--- config.mk ---
export PLATFORM = asap7
export DESIGN_NAME = pooling_channel_scheduler
export DESIGN_NICKNAME = d
export VERILOG_FILES = /design/src/rtl/pooling_channel_scheduler_pkg.sv /design/src/rtl/pooling_channel_scheduler_rd_pipe.sv /design/src/rtl/pooling_channel_scheduler.sv
export SDC_FILE = /design/constraint.sdc
export NUM_CORES = 1
export LEC_CHECK = 0
export ABC_AREA = 1
export BUFFER_PORTS_ARGS = -buffer_cell BUFx2_ASAP7_75t_R
export CAP_MARGIN = 40
export CORE_MARGIN = 2.5
export CORE_UTILIZATION = 51
export CORNER = TC
export CTS_CLUSTER_DIAMETER = 10
export CTS_CLUSTER_SIZE = 40
export DETAILED_ROUTE_END_ITERATION = 10
export PLACE_DENSITY = 0.82
export SYNTH_ARGS = -nofsm -noshare
export SYNTH_HDL_FRONTEND = slang
export SYNTH_SLANG_ARGS = --single-unit
--- constraint.sdc ---
# times in ps, capacitances in fF
create_clock -name CLK -period 380 [get_ports CLK]
set_input_delay 38 -clock CLK [delete_from_list [all_inputs] [get_ports CLK]]
set_output_delay 38 -clock CLK [all_outputs]
set_load 3 [all_outputs]
--- src/rtl/pooling_channel_scheduler_pkg.sv ---
// Shared types and size helpers for the pooling channel scheduler.
package pool_sched_pkg;

    typedef enum logic [2:0] {
        S_IDLE  = 3'd0,
        S_FEED  = 3'd1,
        S_DRAIN = 3'd2,
        S_SQZ   = 3'd3,
        S_NEXT  = 3'd4,
        S_DONE  = 3'd5
    } state_t;

    // PIX_NUM: pixels per channel.
    function automatic int pix_num(input int w, input int h);
        return w * h;
    endfunction

    // PIX_CNT_W: width of the per-channel pixel counter, never below 1.
    function automatic int pix_cnt_w(input int w, input int h);
        return (w * h > 1) ? $clog2(w * h) : 1;
    endfunction

endpackage

--- src/rtl/pooling_channel_scheduler_rd_pipe.sv ---
// Valid delay line matching the feature-RAM read latency; EMPTY means no read in flight.
module pool_sched_rd_pipe #(
    parameter int STAGES = 1
) (
    input  logic CLK,
    input  logic RST,
    input  logic RD_EN,
    output logic DIN_VALID,
    output logic EMPTY
);

    logic [STAGES-1:0] vld_p0;

    generate
        if (STAGES == 1) begin : g_one
            always_ff @(posedge CLK or posedge RST) begin
                if (RST) vld_p0 <= '0;
                else     vld_p0 <= RD_EN;
            end
        end else begin : g_many
            always_ff @(posedge CLK or posedge RST) begin
                if (RST) vld_p0 <= '0;
                else     vld_p0 <= {vld_p0[STAGES-2:0], RD_EN};
            end
        end
    endgenerate

    assign DIN_VALID = vld_p0[STAGES-1];
    assign EMPTY     = (vld_p0 == '0);

endmodule

--- src/rtl/pooling_channel_scheduler.sv ---
// Streams each channel of a feature map through the pooling core, then squeezes it out.
// Optional busy-cycle counter enabled by defining POOL_SCHED_PERF_CNT_EN.
module pooling_channel_scheduler
    import pool_sched_pkg::*;
#(
    parameter int P_WIDTH   = 16,
    parameter int P_HEIGHT  = 16,
    parameter int P_CH_W    = 3,
    parameter int P_ADDR_W  = 12,
    parameter int DW        = 24,
    parameter int P_RD_LAT  = 1,
    parameter int P_SQZ_MAX = 2 * P_WIDTH + 4
) (
    input  logic                CLK,
    input  logic                RST,
    input  logic                START,
    input  logic [P_CH_W:0]     CFG_CH_NUM,
    input  logic                HOLD,
    output logic                BUSY,
    output logic                DONE,
    output logic                ERR,
    output logic [P_CH_W-1:0]   CH_IDX,
    output logic                RD_EN,
    output logic [P_ADDR_W-1:0] RD_ADDR,
    input  logic [DW-1:0]       RD_DATA,
    output logic                POOL_DIN_VALID,
    output logic [DW-1:0]       POOL_DIN,
    output logic                POOL_SQUEEZE,
    output logic                POOL_NEXT_CH,
    input  logic                POOL_LAST_PIX,
    output logic [31:0]         PERF_CYCLES
);

    localparam int PIX_NUM   = pix_num(P_WIDTH, P_HEIGHT);
    localparam int PIX_CNT_W = pix_cnt_w(P_WIDTH, P_HEIGHT);
    localparam int SQZ_W     = $clog2(P_SQZ_MAX + 1);
    localparam int CH_MAX    = 2 ** P_CH_W;

    state_t                state;
    logic [PIX_CNT_W-1:0]  pix;
    logic [SQZ_W-1:0]      sqz_cnt;
    logic [P_ADDR_W-1:0]   base;
    logic [P_CH_W:0]       ch_num;
    logic [P_CH_W-1:0]     ch_idx;
    logic                  err_r;
    logic                  done_r;
    logic                  pipe_empty;
    logic                  sqz_lim;
    logic                  last_ch;
    logic [P_CH_W:0]       cfg_clamped;

    assign cfg_clamped = (CFG_CH_NUM > (P_CH_W+1)'(CH_MAX)) ? (P_CH_W+1)'(CH_MAX) : CFG_CH_NUM;
    assign sqz_lim     = (sqz_cnt == SQZ_W'(P_SQZ_MAX));
    assign last_ch     = ({1'b0, ch_idx} == (ch_num - (P_CH_W+1)'(1)));

    assign RD_EN          = (state == S_FEED) && !HOLD;
    assign RD_ADDR        = RD_EN ? (base + P_ADDR_W'(pix)) : '0;
    assign POOL_SQUEEZE   = (state == S_SQZ) && !HOLD && !sqz_lim;
    assign POOL_NEXT_CH   = (state == S_NEXT);
    assign BUSY           = (state == S_FEED) || (state == S_DRAIN) ||
                            (state == S_SQZ)  || (state == S_NEXT);
    assign DONE           = done_r;
    assign ERR            = err_r;
    assign CH_IDX         = ch_idx;
    assign POOL_DIN       = RD_DATA;

    pool_sched_rd_pipe #(
        .STAGES (P_RD_LAT)
    ) u_rd_pipe (
        .CLK       (CLK),
        .RST       (RST),
        .RD_EN     (RD_EN),
        .DIN_VALID (POOL_DIN_VALID),
        .EMPTY     (pipe_empty)
    );

    always_ff @(posedge CLK or posedge RST) begin
        if (RST) begin
            state   <= S_IDLE;
            pix     <= '0;
            sqz_cnt <= '0;
            base    <= '0;
            ch_num  <= '0;
            ch_idx  <= '0;
            err_r   <= 1'b0;
            done_r  <= 1'b0;
        end else begin
            // DONE is registered out of the DONE state, so it lands as IDLE resumes
            done_r <= (state == S_DONE);
            case (state)
                S_IDLE: begin
                    if (START) begin
                        err_r   <= 1'b0;
                        base    <= '0;
                        ch_idx  <= '0;
                        pix     <= '0;
                        sqz_cnt <= '0;
                        ch_num  <= cfg_clamped;
                        state   <= (CFG_CH_NUM == '0) ? S_DONE : S_FEED;
                    end
                end
                S_FEED: begin
                    if (POOL_LAST_PIX) err_r <= 1'b1;
                    if (!HOLD) begin
                        pix <= pix + PIX_CNT_W'(1);
                        if (pix == PIX_CNT_W'(PIX_NUM - 1)) state <= S_DRAIN;
                    end
                end
                S_DRAIN: begin
                    if (POOL_LAST_PIX) err_r <= 1'b1;
                    if (pipe_empty) state <= S_SQZ;
                end
                S_SQZ: begin
                    if (POOL_LAST_PIX) begin
                        state <= S_NEXT;
                    end else if (sqz_lim) begin
                        err_r <= 1'b1;
                        state <= S_NEXT;
                    end else if (!HOLD) begin
                        sqz_cnt <= sqz_cnt + SQZ_W'(1);
                    end
                end
                S_NEXT: begin
                    base    <= base + P_ADDR_W'(PIX_NUM);
                    pix     <= '0;
                    sqz_cnt <= '0;
                    if (last_ch) begin
                        state <= S_DONE;
                    end else begin
                        ch_idx <= ch_idx + P_CH_W'(1);
                        state  <= S_FEED;
                    end
                end
                S_DONE:  state <= S_IDLE;
                default: state <= S_IDLE;
            endcase
        end
    end

`ifdef POOL_SCHED_PERF_CNT_EN
    logic [31:0] perf_cnt;

    always_ff @(posedge CLK or posedge RST) begin
        if (RST) begin
            perf_cnt <= '0;
        end else if ((state == S_IDLE) && START) begin
            perf_cnt <= '0;
        end else if (BUSY && (perf_cnt != 32'hFFFF_FFFF)) begin
            perf_cnt <= perf_cnt + 32'd1;
        end
    end

    assign PERF_CYCLES = perf_cnt;
`else
    assign PERF_CYCLES = '0;
`endif

endmodule

Word level (Yosys, flattened, before mapping). Index checks and enable logic that the tools add are counted.

Add/sub/neg operators: 6. Multipliers: 0. Div/mod/pow operators: 0. Magnitude comparators: 1. Equality and inequality tests: 19. Shifts and indexed selects: 0. Mux-type cells: 29. Bitwise operators: 0. Reduce and logical (&&, ||, !) cells: 22.

Operator list (number): $mux 3 (10); $mux 12 (2); $mux 6 (4); $pmux 12 s2 (1); $pmux 8 s3 (1); $pmux 6 s3 (1); $mux 8 (2); $ne 2x2->1 const B (8); $pmux 3 s5 (1); $reduce_and 5->1 (3); $add 12x8->12 (1); $add 12x9->12 const B (1); $reduce_bool 3->1 (3); $add 8x1->8 const B (1); $eq 8x8->1 const B (1); $add 6x1->6 const B (1); $eq 3x2->1 const B (2); $eq 3x3->1 const B (2); $eq 6x6->1 const B (1); $pmux 3 s2 (1); $reduce_and 3->1 (2); $eq 3x4->1 (1); $gt 4x4->1 const B (1); $logic_not 4->1 (1); 15 further kinds (25).

Bits in registers: 39. Bits in latches: 0. RAM bits: 0. Memory bits (read-only): 0. Input port bits: 33. Output and inout bits: 78. Logic and storage cells: 86. Memories kept: 0.

Logic depth before layout (Yosys ltp). Gate-level depths: netlist of run 1.

Word-level depth: 5. Mapped depth: 9.

Hierarchy. Synthesis of run 1 repeated with hierarchy kept, for this count alone.

Cell total of the unflattened synthesis: 324. Area, all modules: 37.398 um^2.

Modules (own cells, without submodules): pooling_channel_scheduler (times used 1, cells an instance 320, area an instance 36.829 um^2, sequential area each 11.372 um^2); pool_sched_rd_pipe (times used 1, cells an instance 4, area an instance 0.569 um^2, sequential area each 0.379 um^2).

Least setup slack after synthesis of run 1. Ideal clock, no wire load.

Path kind: reg2reg. Start: register state[0]. End: register pix[7]. Library setup time: 24.9 ps. Data arrival time: 249.9 ps. Data required time: 355.1 ps. Slack: 105.2 ps. Cell stages (with the launch flop): 8. Clock period less this slack: 274.8 ps. Path through: DFFASRHQNx1 > INVx2 > AND3x1 > INVx1 > AOI21x1 > BUFx6f > AOI21x1 > AOI21x1.

Cells in the longest elaborated chain, start to end: 3. Elaborated cells between the ends (all ways): 8. Those cells by class: eq/ne: 4; mux: 1; reduce/logical: 3.

RTL lines: from (decl) (RTL line pooling_channel_scheduler.sv:39) `state_t state;`; from (signal assigned) (RTL line pooling_channel_scheduler.sv:99) `state <= (CFG_CH_NUM == '0) ? S_DONE : S_FEED;`; $eq 3x1->1 (tied with other cells) (RTL line pooling_channel_scheduler.sv:90) `case (state)`; $ne 2x2->1 (no source line) / $reduce_bool 3->1 (equally long branches); $reduce_and 3->1 (no source line); to (signal assigned) (RTL line pooling_channel_scheduler.sv:105) `pix <= pix + PIX_CNT_W'(1);`; to (decl) (RTL line pooling_channel_scheduler.sv:40) `logic [PIX_CNT_W-1:0] pix;`.

Parallel ways exist; a longest one is shown, timed or not. A chain may end at the register's enable or synchronous reset.

Final worst setup path of run 1.
Start: register state[2]. End: output BUSY.

Cells in the longest elaborated chain, start to end: 4. Elaborated cells between the ends (all ways): 7. Those cells by class: eq/ne: 4; reduce/logical: 3.

RTL lines: $eq 3x1->1 / $eq 3x2->1 (equally long branches) (RTL line pooling_channel_scheduler.sv:60) `assign BUSY = (state == S_FEED) || (state == S_DRAIN) ||`; $logic_or 1x1->1 (2 in series) (RTL line pooling_channel_scheduler.sv:60); $logic_or 1x1->1 * (RTL line pooling_channel_scheduler.sv:61) `(state == S_SQZ) || (state == S_NEXT);`; to (decl) (RTL line pooling_channel_scheduler.sv:19) `output logic BUSY,`.

Every way passes the cells marked *; elsewhere a longest branch is shown, timed or not.

==> results of run 1 <==
## cells in the final DEF (no fill, tap or decap), types with 6 or more instances in the layout
cell	synthesis	routed
OAI21x1_ASAP7_75t_R	22	22
NOR2x1_ASAP7_75t_R	23	23
NAND3x1_ASAP7_75t_R	9	9
DFFASRHQNx1_ASAP7_75t_R	31	31
OA21x2_ASAP7_75t_R	7	7
BUFx2_ASAP7_75t_R	58	38
NAND2x1_ASAP7_75t_R	35	35
TIEHIx1_ASAP7_75t_R	1	31
INVx1_ASAP7_75t_R	46	46
AND3x1_ASAP7_75t_R	20	20
TIELOx1_ASAP7_75t_R	1	32
AO21x1_ASAP7_75t_R	12	12
AOI21x1_ASAP7_75t_R	17	17
AND2x2_ASAP7_75t_R	6	6
## sequential cells by signal, indices dropped and copies added, names as in the netlist
register,cells
pix,8
state,3
u_rd_pipe.DIN_VALID,1
ch_num,4
CH_IDX,3
ERR,1
base,4
sqz_cnt,6
DONE,1
## cells by family after synthesis
logic type,count (synthesis),synth area share [%]
other cells,2,0.235
buf+inv,110,18.2
compound gates,65,19.5
flops,31,31.5
xor+xnor,6,2.58
simple gates,105,27.9
## layout make-up
cell class	count	area, um2	share of cell area [%]
multi-input cells	176	18.6	45.9
flip-flops and latches	31	11.8	29.0
tie cells	63	2.76	6.79
repair buffers	36	2.67	6.58
inverters	50	2.27	5.61
well taps	60	1.75	4.31
clock buffers	7	0.744	1.83
## final timing paths
check	slack, ps	cells after the start	endpoint	startpoint
setup reg to reg	53	8	pix[7]	state[1]
hold / removal	11	3	ch_num[3]	CFG_CH_NUM[3]
setup / recovery	25	6	BUSY	state[2]
min in group asynchronous	16	3	CH_IDX[1]	RST
max in group asynchronous	333	3	pix[4]	RST
hold reg to reg	58	1	ERR	ERR
## stage by stage
stage                     util [%]  instances  setup slack [ps]
after floorplan                  -        380               105
after detailed placement      57.7        413              54.1
after CTS                     58.8        420              22.5
after global placement        57.7        413              63.9
final                         59.1        423              24.6
after global routing          59.1        423              10.5
## metal layers
layer	GRT usage [%]	share of wire (%)	up-vias
M1	-	-	974
M2	9.39	31	1303
M5	2.32	8.6	18
M6	0.301	0.27	0
M4	2.41	12	81
M3	10.1	48	157
M7	0	0	-
## worst register-to-register path, delay by kind of cell (launching register included)
kind | cells | stage delay (ps)
and+or+nand+nor | 4 | 108
DFF | 1 | 94
AOI/OAI and AO/OA | 3 | 69
buffers and inverters | 1 | 38
## where the power goes
part / leakage (nW) / switching [mW] / internal [mW]
registers: 4.71 / 0.0330 / 0.102
clock network: 0.887 / 0.0321 / 0.0331
logic: 21.6 / 0.202 / 0.108
total: 27.2 / 0.267 / 0.243
==> results.md, run 1 <==
## Routing
- 2,533 — vias
- 4 — first-pass iteration count of the detailed router
- 5.99 — post-DR vias/cell
- 52 — Detailed Route Iter0 Violations
- 0 — DRT antenna net count
- 358 um — M3 wire len
- 231 um — wire length on M2
- 743 um — wire length reported by the detailed router
- 0 — DRC violation count after routing
- 87 um — M4 WL post-DR
- 1.76 um — routed len/inst

## Global route
- 5.00% — GRT Resource Usage Total
- 32 — maximum number of pins on one net before global-route repair
- 0 — grt total ovfl
- 2,364 — via count of the first global-routing pass
- 1.19 mm — global-route wire length before repair

## STA
- 355 ps — shortest clock period the worst path allows after layout
- 0 — Final Slew Violations
- 117 ps — transition time at the pin with the least slew margin
- no — unrepaired setup endpoints after global routing
- 0 — final number of hold-violating endpoints
- 5.51 ps — worst-case clock skew
- 2.81 GHz — Max Fclk
- 0 ps — final setup TNS
- 0 — number of setup violations in the final report
- 11.4 ps — Fin Hold WS
- 63.5% — worst-case headroom to the max-slew limit
- 93.5% — final period utilization

## Worst setup path
- reg2out — Worst Setup Path Type
- flip-flops — crit-path leading delay family
- 7 — largest fanout of any net on the critical path
- DFFASRHQNx1_ASAP7_75t_R — highest-delay cell along the critical path
- INVx4 > NOR2x2 > NAND2x2 > INVx1 > OR3x1 > BUFx2 — cell-by-cell listing of the critical path
- 3 — Buf+Inv Stages, Crit Path
- output port — category of the worst setup path capture point
- 317 ps — crit path DAT
- 342 ps — worst path required time
- flip-flop — crit start category
- 92 ps — Slowest Stage Delay on Critical Path

## Die
- 13.5 um — DIE WIDTH
- 13.5 um — die boundary height
- 184 um2 — Die Outline Area
- 54.3% — Initial Utilization
- 30 — number of core rows
- 111 — number of placed I/O pins
- 68.7 um2 — core region area

## Synth
- BUFx2_ASAP7_75t_R, INVx1_ASAP7_75t_R, NAND2x1_ASAP7_75t_R, DFFASRHQNx1_ASAP7_75t_R, NOR2x1_ASAP7_75t_R — Synth top cells by count
- DFFASRHQNx1_ASAP7_75t_R — biggest area consumer among synthesized cells
- 37.3 um2 — post-synth design cell area
- 29 — library cells used by synthesis
- DFFASRHQNx1_ASAP7_75t_R, BUFx2_ASAP7_75t_R, NAND2x1_ASAP7_75t_R — top post-synthesis cells by area
- 0.117 um2 — average footprint of a synthesized cell
- 1 — total number of yosys warnings
- 31.5% — sequential element share of the synthesized area
- DFFASRHQNx1_ASAP7_75t_R — most frequently used flop master after synthesis
- 100% — proportion of register bits with asynchronous set or reset after synthesis
- 319 — number of cells produced by synthesis
- 31.5% — fraction of post-synthesis cell area in the top cell type by area
- 31 — register bit total from synthesis
- BUFx2_ASAP7_75t_R — most numerous cell in the Yosys netlist

## Clock tree
- 31 ps — register clock-pin slew on the reported worst setup and hold paths
- 0 — post-cts sizing count
- 51 ps — insertion delay to the later sink of the worst-skew pair
- 2 — buffer levels on the longest clock path
- 31 — # clock sinks
- built — clock tree from TritonCTS
- 5 — number of buffers added by the clock tree synthesis step
- 0 — total setup buffers inserted after CTS
- 0 — # hold bufs at CTS
- 2 — number of levels in the clock H-tree
- BUFx2_ASAP7_75t_R — Root Buffer Master

## Place
- 30 — number of port buffers
- 622 um — HPWL after detailed placement
- 0.529 — GPL Wtd Cong
- 39.6 um2 — placement-stage cell area

## Power and ir drop
- 12,600 nW/um2 — Power Density
- 27.2 nW — static leakage
- 0.510 mW — Tot Pwr
- 3.07 mV — Max VDD drop

## Job
- 0 — max_cap viols

## Cells and area
- 396 — Final #Nets
- 0 — diode insertion count for antenna repair
- 8.88% — layout overhead on the synthesized area
- 20.7% — fraction of layout cells with a size suffix above 1
- 40.6 um2 — post-route standard cell area excluding fillers
- 426 — Filler Cell Count

## Run status
- finished, final reports clean — status

## Min path
- in2reg — Worst Hold Class

(Power assumes the default switching activity.)
==> inputs of run 2 (changes only) <==
--- a/config.mk
+++ b/config.mk
@@ -9,11 +9,14 @@
 export BUFFER_PORTS_ARGS = -buffer_cell BUFx2_ASAP7_75t_R
 export CAP_MARGIN = 40
+export CELL_PAD_IN_SITES_DETAIL_PLACEMENT = 0
+export CELL_PAD_IN_SITES_GLOBAL_PLACEMENT = 1
 export CORE_MARGIN = 2.5
-export CORE_UTILIZATION = 51
+export CORE_UTILIZATION = 38
 export CORNER = TC
 export CTS_CLUSTER_DIAMETER = 10
 export CTS_CLUSTER_SIZE = 40
 export DETAILED_ROUTE_END_ITERATION = 10
-export PLACE_DENSITY = 0.82
+export PLACE_DENSITY_LB_ADDON = 0.1
+export RECOVER_POWER = 25
 export SYNTH_ARGS = -nofsm -noshare
 export SYNTH_HDL_FRONTEND = slang
==> constraint.sdc (replaced) <==
# times in ps, capacitances in fF
create_clock -name CLK -period 380 [get_ports CLK]
set_input_delay 19 -clock CLK [delete_from_list [all_inputs] [get_ports CLK]]
set_output_delay 19 -clock CLK [all_outputs]
set_load 3 [all_outputs]
==> run 2 against run 1 <==
  * Fmax rose by 6.1%
  * Register-to-register slack gained 17 ps
  * Count of clock-buffer cells in the layout up 1
  * Non-clock buffer count increased by 7
  * Clock skew hardly changed
  * Final area up 2.1%
  * Hold slack worse by 6.3 ps
  * Utilization decreased by 14 points
  * Worst setup slack improved by 20 ps
  * Final cell count rose by 4.3%
  * Combinational power rose by 2%
  * Largest power group unchanged
==> results.md, run 2 (synthesis gave the netlist of run 1 again) <==
## Cells and area
- 8 — number of flip-flops under the largest register name
- 441 — final non-filler cell total
- pix — most flop-heavy register
- 22.4% — fraction of layout cells with a size suffix above 1
- 11.2% — layout overhead on the synthesized area
- INVx1_ASAP7_75t_R, BUFx2_ASAP7_75t_R, NAND2x1_ASAP7_75t_R, TIELOx1_ASAP7_75t_R — most frequent cells in the layout
- 403 — Final #Nets
- 0 — diode insertion count for antenna repair
- pix x8, sqz_cnt x6 — leading registers by flop count

## Worst setup path
- 91 ps — Slowest Stage Delay on Critical Path
- DFFASRHQNx1_ASAP7_75t_R — highest-delay cell along the critical path
- reg2out — Worst Setup Path Type
- 316 ps — crit path DAT
- 8 — number of cells on the worst reg-to-reg path
- 6 — Crit path depth
- INVx4 > NOR2x2 > NAND2x2 > INVx1 > OR3x1 > BUFx2 — cell-by-cell listing of the critical path
- 7 — largest fanout of any net on the critical path
- output port — category of the worst setup path capture point
- 3 — Buf+Inv Stages, Crit Path
- flip-flops — crit-path leading delay family
- pix[7] — worst flop-to-flop path endpoint
- flip-flop — crit start category
- 70 ps — R2R Setup Slk
- 361 ps — worst path required time
- state[0] — start of the worst register-to-register path

## Routing
- 336 um — M3 wire len
- 58 um — M4 WL post-DR
- 0 — DRC violation count after routing
- 5.62 — post-DR vias/cell
- 1.73 um — routed len/inst
- 0 — DRT antenna net count
- 765 um — wire length reported by the detailed router
- 328 um — wire length on M2
- 3 — first-pass iteration count of the detailed router
- 2,477 — vias
- 28 — Detailed Route Iter0 Violations

## Die
- 14.9 um — die boundary height
- 222 um2 — Die Outline Area
- 40.1% — Initial Utilization
- 35 — number of core rows
- 111 — number of placed I/O pins
- 92.9 um2 — core region area
- 14.9 um — DIE WIDTH

## STA
- 88.1% — final period utilization
- 138 ps — transition time at the pin with the least slew margin
- 56.7% — worst-case headroom to the max-slew limit
- 0 — final number of hold-violating endpoints
- 5.56 ps — worst-case clock skew
- 0 — Final Slew Violations
- 0 ps — final setup TNS
- no — unrepaired setup endpoints after global routing
- 0 — number of setup violations in the final report
- 5.06 ps — Fin Hold WS
- 335 ps — shortest clock period the worst path allows after layout
- 2.99 GHz — Max Fclk

## Min path
- in2reg — Worst Hold Class
- START — Worst Min Path Start
- ch_num[3] — worst hold path endpoint
- 3 — worst hold path cell count

## Clock tree
- 2 — number of levels in the clock H-tree
- 2 — buffer levels on the longest clock path
- 31 — # clock sinks
- 52 ps — insertion delay to the later sink of the worst-skew pair
- 28 ps — register clock-pin slew on the reported worst setup and hold paths
- 0 — post-cts sizing count
- BUFx2_ASAP7_75t_R — Root Buffer Master
- 5 — number of buffers added by the clock tree synthesis step
- built — clock tree from TritonCTS

## Global route
- 1.21 mm — global-route wire length before repair
- 4.19% — GRT Resource Usage Total
- 1.85% — M4 usage in global routing
- M2 — most heavily used metal layer in global routing
- 0 — grt total ovfl
- 32 — maximum number of pins on one net before global-route repair
- 7.37% — grt M3 use
- 2,209 — via count of the first global-routing pass
- 9.47% — M2 usage in global routing

## Power and ir drop
- 27.7 nW — static leakage
- 3.50 mV — Max VDD drop
- 0.514 mW — Tot Pwr
- 12,400 nW/um2 — Power Density

## Place
- 0.523 — GPL Wtd Cong
- 635 um — HPWL after detailed placement
- 424 — post-placement cell count
- 30 — number of port buffers

## Job
- 0 — max_cap viols

## Run status
- finished, final reports clean — status

run 2: cell type report:
cell class	instances	area, um2
inverter	50	2.27
timing repair buffer	43	3.18
fill	569	51.5
tap	70	2.04
clock buffer	8	0.787
tie	63	2.76
multi-input combinational	176	18.6
sequential	31	11.8
run 2: how the worst max path moves through the flow:
stage / start / to / slack [ps]
after global placement: state[0] / pix[7] / 75
after floorplan: state[0] / pix[7] / 105
final: state[2] / BUSY / 45
after CTS: state[2] / BUSY / 40
after global routing: state[2] / BUSY / 25
after detailed placement: state[0] / pix[7] / 69
run 2: per-stage QoR:
stage                     worst slack (ps)  util (%)  area (um2)
after floorplan                        105         -        39.9
after global placement                74.9      43.1        40.0
after detailed placement              69.0      43.1        40.0
after CTS                             40.0      44.6        41.4
after global routing                  25.4      44.6        41.4
final                                 45.1      44.6        41.4
run 2: power breakdown:
group / internal [mW] / switching (mW) / total, mW
Sequential: 0.102 / 0.0307 / 0.132
Combinational: 0.110 / 0.205 / 0.315
Clock: 0.0334 / 0.0329 / 0.0663
run 2: per-layer routing:
layer,vias to the layer above,share of wire [%]
M5,14,5.2
M2,1307,43
M1,989,-
M4,59,7.6
M6,0,0.13
M3,108,44
M7,-,0
run 2: worst register-to-register path: cells and delay by family (launching register included):
family,cells,stage delay (ps)
DFF,1,90
buffers and inverters,1,37
AOI/OAI and AO/OA,3,65
and+or+nand+nor,4,101
run 2: repair_timing:
action                                  CTS  global route
setup buffers                             0             0
hold buffers                              9             0
endpoints found under the hold margin    13             0
endpoints found under the setup margin    0             0
==> inputs of run 3 (changes only) <==
RECOVER_POWER = 100   (was 25)
==> run 3 against run 2 <==
  * Sequential share of layout area increased by 0.20 points
  * Via count decreased by 0.48%
  * Routed wire length up 0.13%
  * Clock skew hardly changed
  * Die area is the same
  * Non-clock buffer count unchanged
  * Register-to-register slack lost 12 ps
  * Hold slack lost 0.29 ps
  * Final area fell by 0.70%
  * Critical path type unchanged
==> results.md, run 3 (synthesis gave the netlist of run 1 again) <==
## Run status
- finished, final reports clean — status

## Job
- 0 — max_cap viols

## Cells and area
- 11.8 um2 — Reg area
- 8 — number of flip-flops under the largest register name
- pix — most flop-heavy register
- pix x8, sqz_cnt x6 — leading registers by flop count
- 41.1 um2 — post-route standard cell area excluding fillers
- 18.4 um2 — area occupied by multi-input gates
- 403 — Final #Nets
- 44.3% — fin util
- 10.4% — layout overhead on the synthesized area
- INVx1_ASAP7_75t_R, BUFx2_ASAP7_75t_R, NAND2x1_ASAP7_75t_R, TIELOx1_ASAP7_75t_R — most frequent cells in the layout
- 0 — diode insertion count for antenna repair
- 441 — final non-filler cell total
- 575 — Filler Cell Count
- 20.8% — fraction of layout cells with a size suffix above 1

## STA
- 0 — Final Slew Violations
- 4.77 ps — Fin Hold WS
- 89.3% — final period utilization
- no — unrepaired setup endpoints after global routing
- 0 — number of setup violations in the final report
- 0 — final number of hold-violating endpoints
- 339 ps — shortest clock period the worst path allows after layout
- 2.95 GHz — Max Fclk
- 56.8% — worst-case headroom to the max-slew limit
- 5.55 ps — worst-case clock skew
- 138 ps — transition time at the pin with the least slew margin
- 0 ps — final setup TNS

## Power and ir drop
- 3.36 mV — Max VDD drop
- 52.2% — Switching Share
- 61.2% — power share of the combinational group
- 25.7% — part of the power in registers
- 0.242 mW — P_int
- 27.4 nW — static leakage
- 13.1% — part of the total power dissipated in the clock network
- 0.264 mW — Net Sw Power
- 12,300 nW/um2 — Power Density

## Clock tree
- 31 — # clock sinks
- 5 — number of buffers added by the clock tree synthesis step
- 0 — total setup buffers inserted after CTS
- 2 — number of levels in the clock H-tree
- 2 — buffer levels on the longest clock path
- built — clock tree from TritonCTS
- BUFx2_ASAP7_75t_R — Root Buffer Master
- 28 ps — register clock-pin slew on the reported worst setup and hold paths
- 0 — post-cts sizing count
- 52 ps — insertion delay to the later sink of the worst-skew pair
- 9 — # hold bufs at CTS

## Worst setup path
- 3 — Buf+Inv Stages, Crit Path
- reg2out — Worst Setup Path Type
- 7 — largest fanout of any net on the critical path
- 320 ps — crit path DAT
- flip-flop — crit start category
- DFFASRHQNx1_ASAP7_75t_R — highest-delay cell along the critical path
- 88 ps — Slowest Stage Delay on Critical Path
- simple AND/OR/NAND/NOR gates — crit-path leading delay family
- output port — category of the worst setup path capture point
- INVx4 > NOR2x1 > NAND2x2 > INVx1 > OR3x1 > BUFx2 — cell-by-cell listing of the critical path
- 361 ps — worst path required time

## Global route
- 1.21 mm — global-route wire length before repair
- 4.19% — GRT Resource Usage Total
- 0 — grt total ovfl
- 2,209 — via count of the first global-routing pass
- 32 — maximum number of pins on one net before global-route repair

## Routing
- 0 — DRC violation count after routing
- 30 — Detailed Route Iter0 Violations
- 766 um — wire length reported by the detailed router
- 5.59 — post-DR vias/cell
- 0 — DRT antenna net count
- 3 — first-pass iteration count of the detailed router
- 1.74 um — routed len/inst
- 2,465 — vias

## Die
- 14.9 um — die boundary height
- 35 — number of core rows
- 92.9 um2 — core region area
- 40.1% — Initial Utilization
- 14.9 um — DIE WIDTH
- 222 um2 — Die Outline Area
- 111 — number of placed I/O pins

## Place
- 30 — number of port buffers
- 0.523 — GPL Wtd Cong
- 40.0 um2 — placement-stage cell area
- 424 — post-placement cell count
- 635 um — HPWL after detailed placement

## Min path
- in2reg — Worst Hold Class

run 3: cell types whose count changed in the layout (fill, tap and decap cells not counted):
cell | previous run | this run
NOR2x1_ASAP7_75t_R | 23 | 25
BUFx2_ASAP7_75t_R | 46 | 48
NAND2x1_ASAP7_75t_R | 35 | 37
INVx1_ASAP7_75t_R | 46 | 48
INVx2_ASAP7_75t_R | 3 | 1
NOR2x2_ASAP7_75t_R | 3 | 1
NAND2x2_ASAP7_75t_R | 4 | 2
BUFx3_ASAP7_75t_R | 3 | 1
run 3: per-layer routing:
metal | share of wire [%] | track usage, % | up-vias | wire length, um
M1 | - | - | 989 | -
M5 | 5.2 | 1.74 | 14 | 40
M3 | 44 | 7.37 | 110 | 336
M7 | 0 | 0 | - | 0
M6 | 0.13 | 0.188 | 0 | 1
M2 | 43 | 9.47 | 1295 | 329
M4 | 7.6 | 1.85 | 57 | 58
run 3: cell type report:
cell class,instances,area share [%]
clock buffer,8,1.91
tap,70,4.96
timing repair buffer,43,7.66
tie,63,6.70
inverter,50,5.46
multi-input combinational,176,44.7
sequential,31,28.6
run 3: power by group through the flow:
stage	Combinational [mW]	Clock, mW	Sequential, mW
2_1_floorplan	0.291	0	0.131
3_3_place_gp	0.317	0	0.135
3_5_place_dp	0.317	0	0.135
4_1_cts	0.319	0.0675	0.133
5_1_grt	0.331	0.0713	0.132
6_report	0.310	0.0663	0.130
run 3: through the flow:
step           power (mW)  setup slack (ps)
2_1_floorplan       0.423               105
3_3_place_gp        0.452              74.9
3_5_place_dp        0.452              69.0
4_1_cts             0.520              40.0
5_1_grt             0.534              20.7
6_report            0.506              40.6
run 3: worst min-delay path, cell delays in order:
cell and delay [ps]:
BUFx2_ASAP7_75t_R 17, NAND2x1_ASAP7_75t_R 24, AOI21x1_ASAP7_75t_R 13
run 3: path summary, 6_finish.rpt:
kind / startpoint / to / slack (ps) / depth (start not counted)
setup / recovery: state[2] / BUSY / 41 / 6
hold / removal: START / ch_num[3] / 5 / 3
setup reg to reg: state[0] / pix[7] / 57 / 8
hold reg to reg: ERR / ERR / 60 / 1
max in group asynchronous: RST / sqz_cnt[0] / 319 / 4
min in group asynchronous: RST / base[9] / 25 / 4
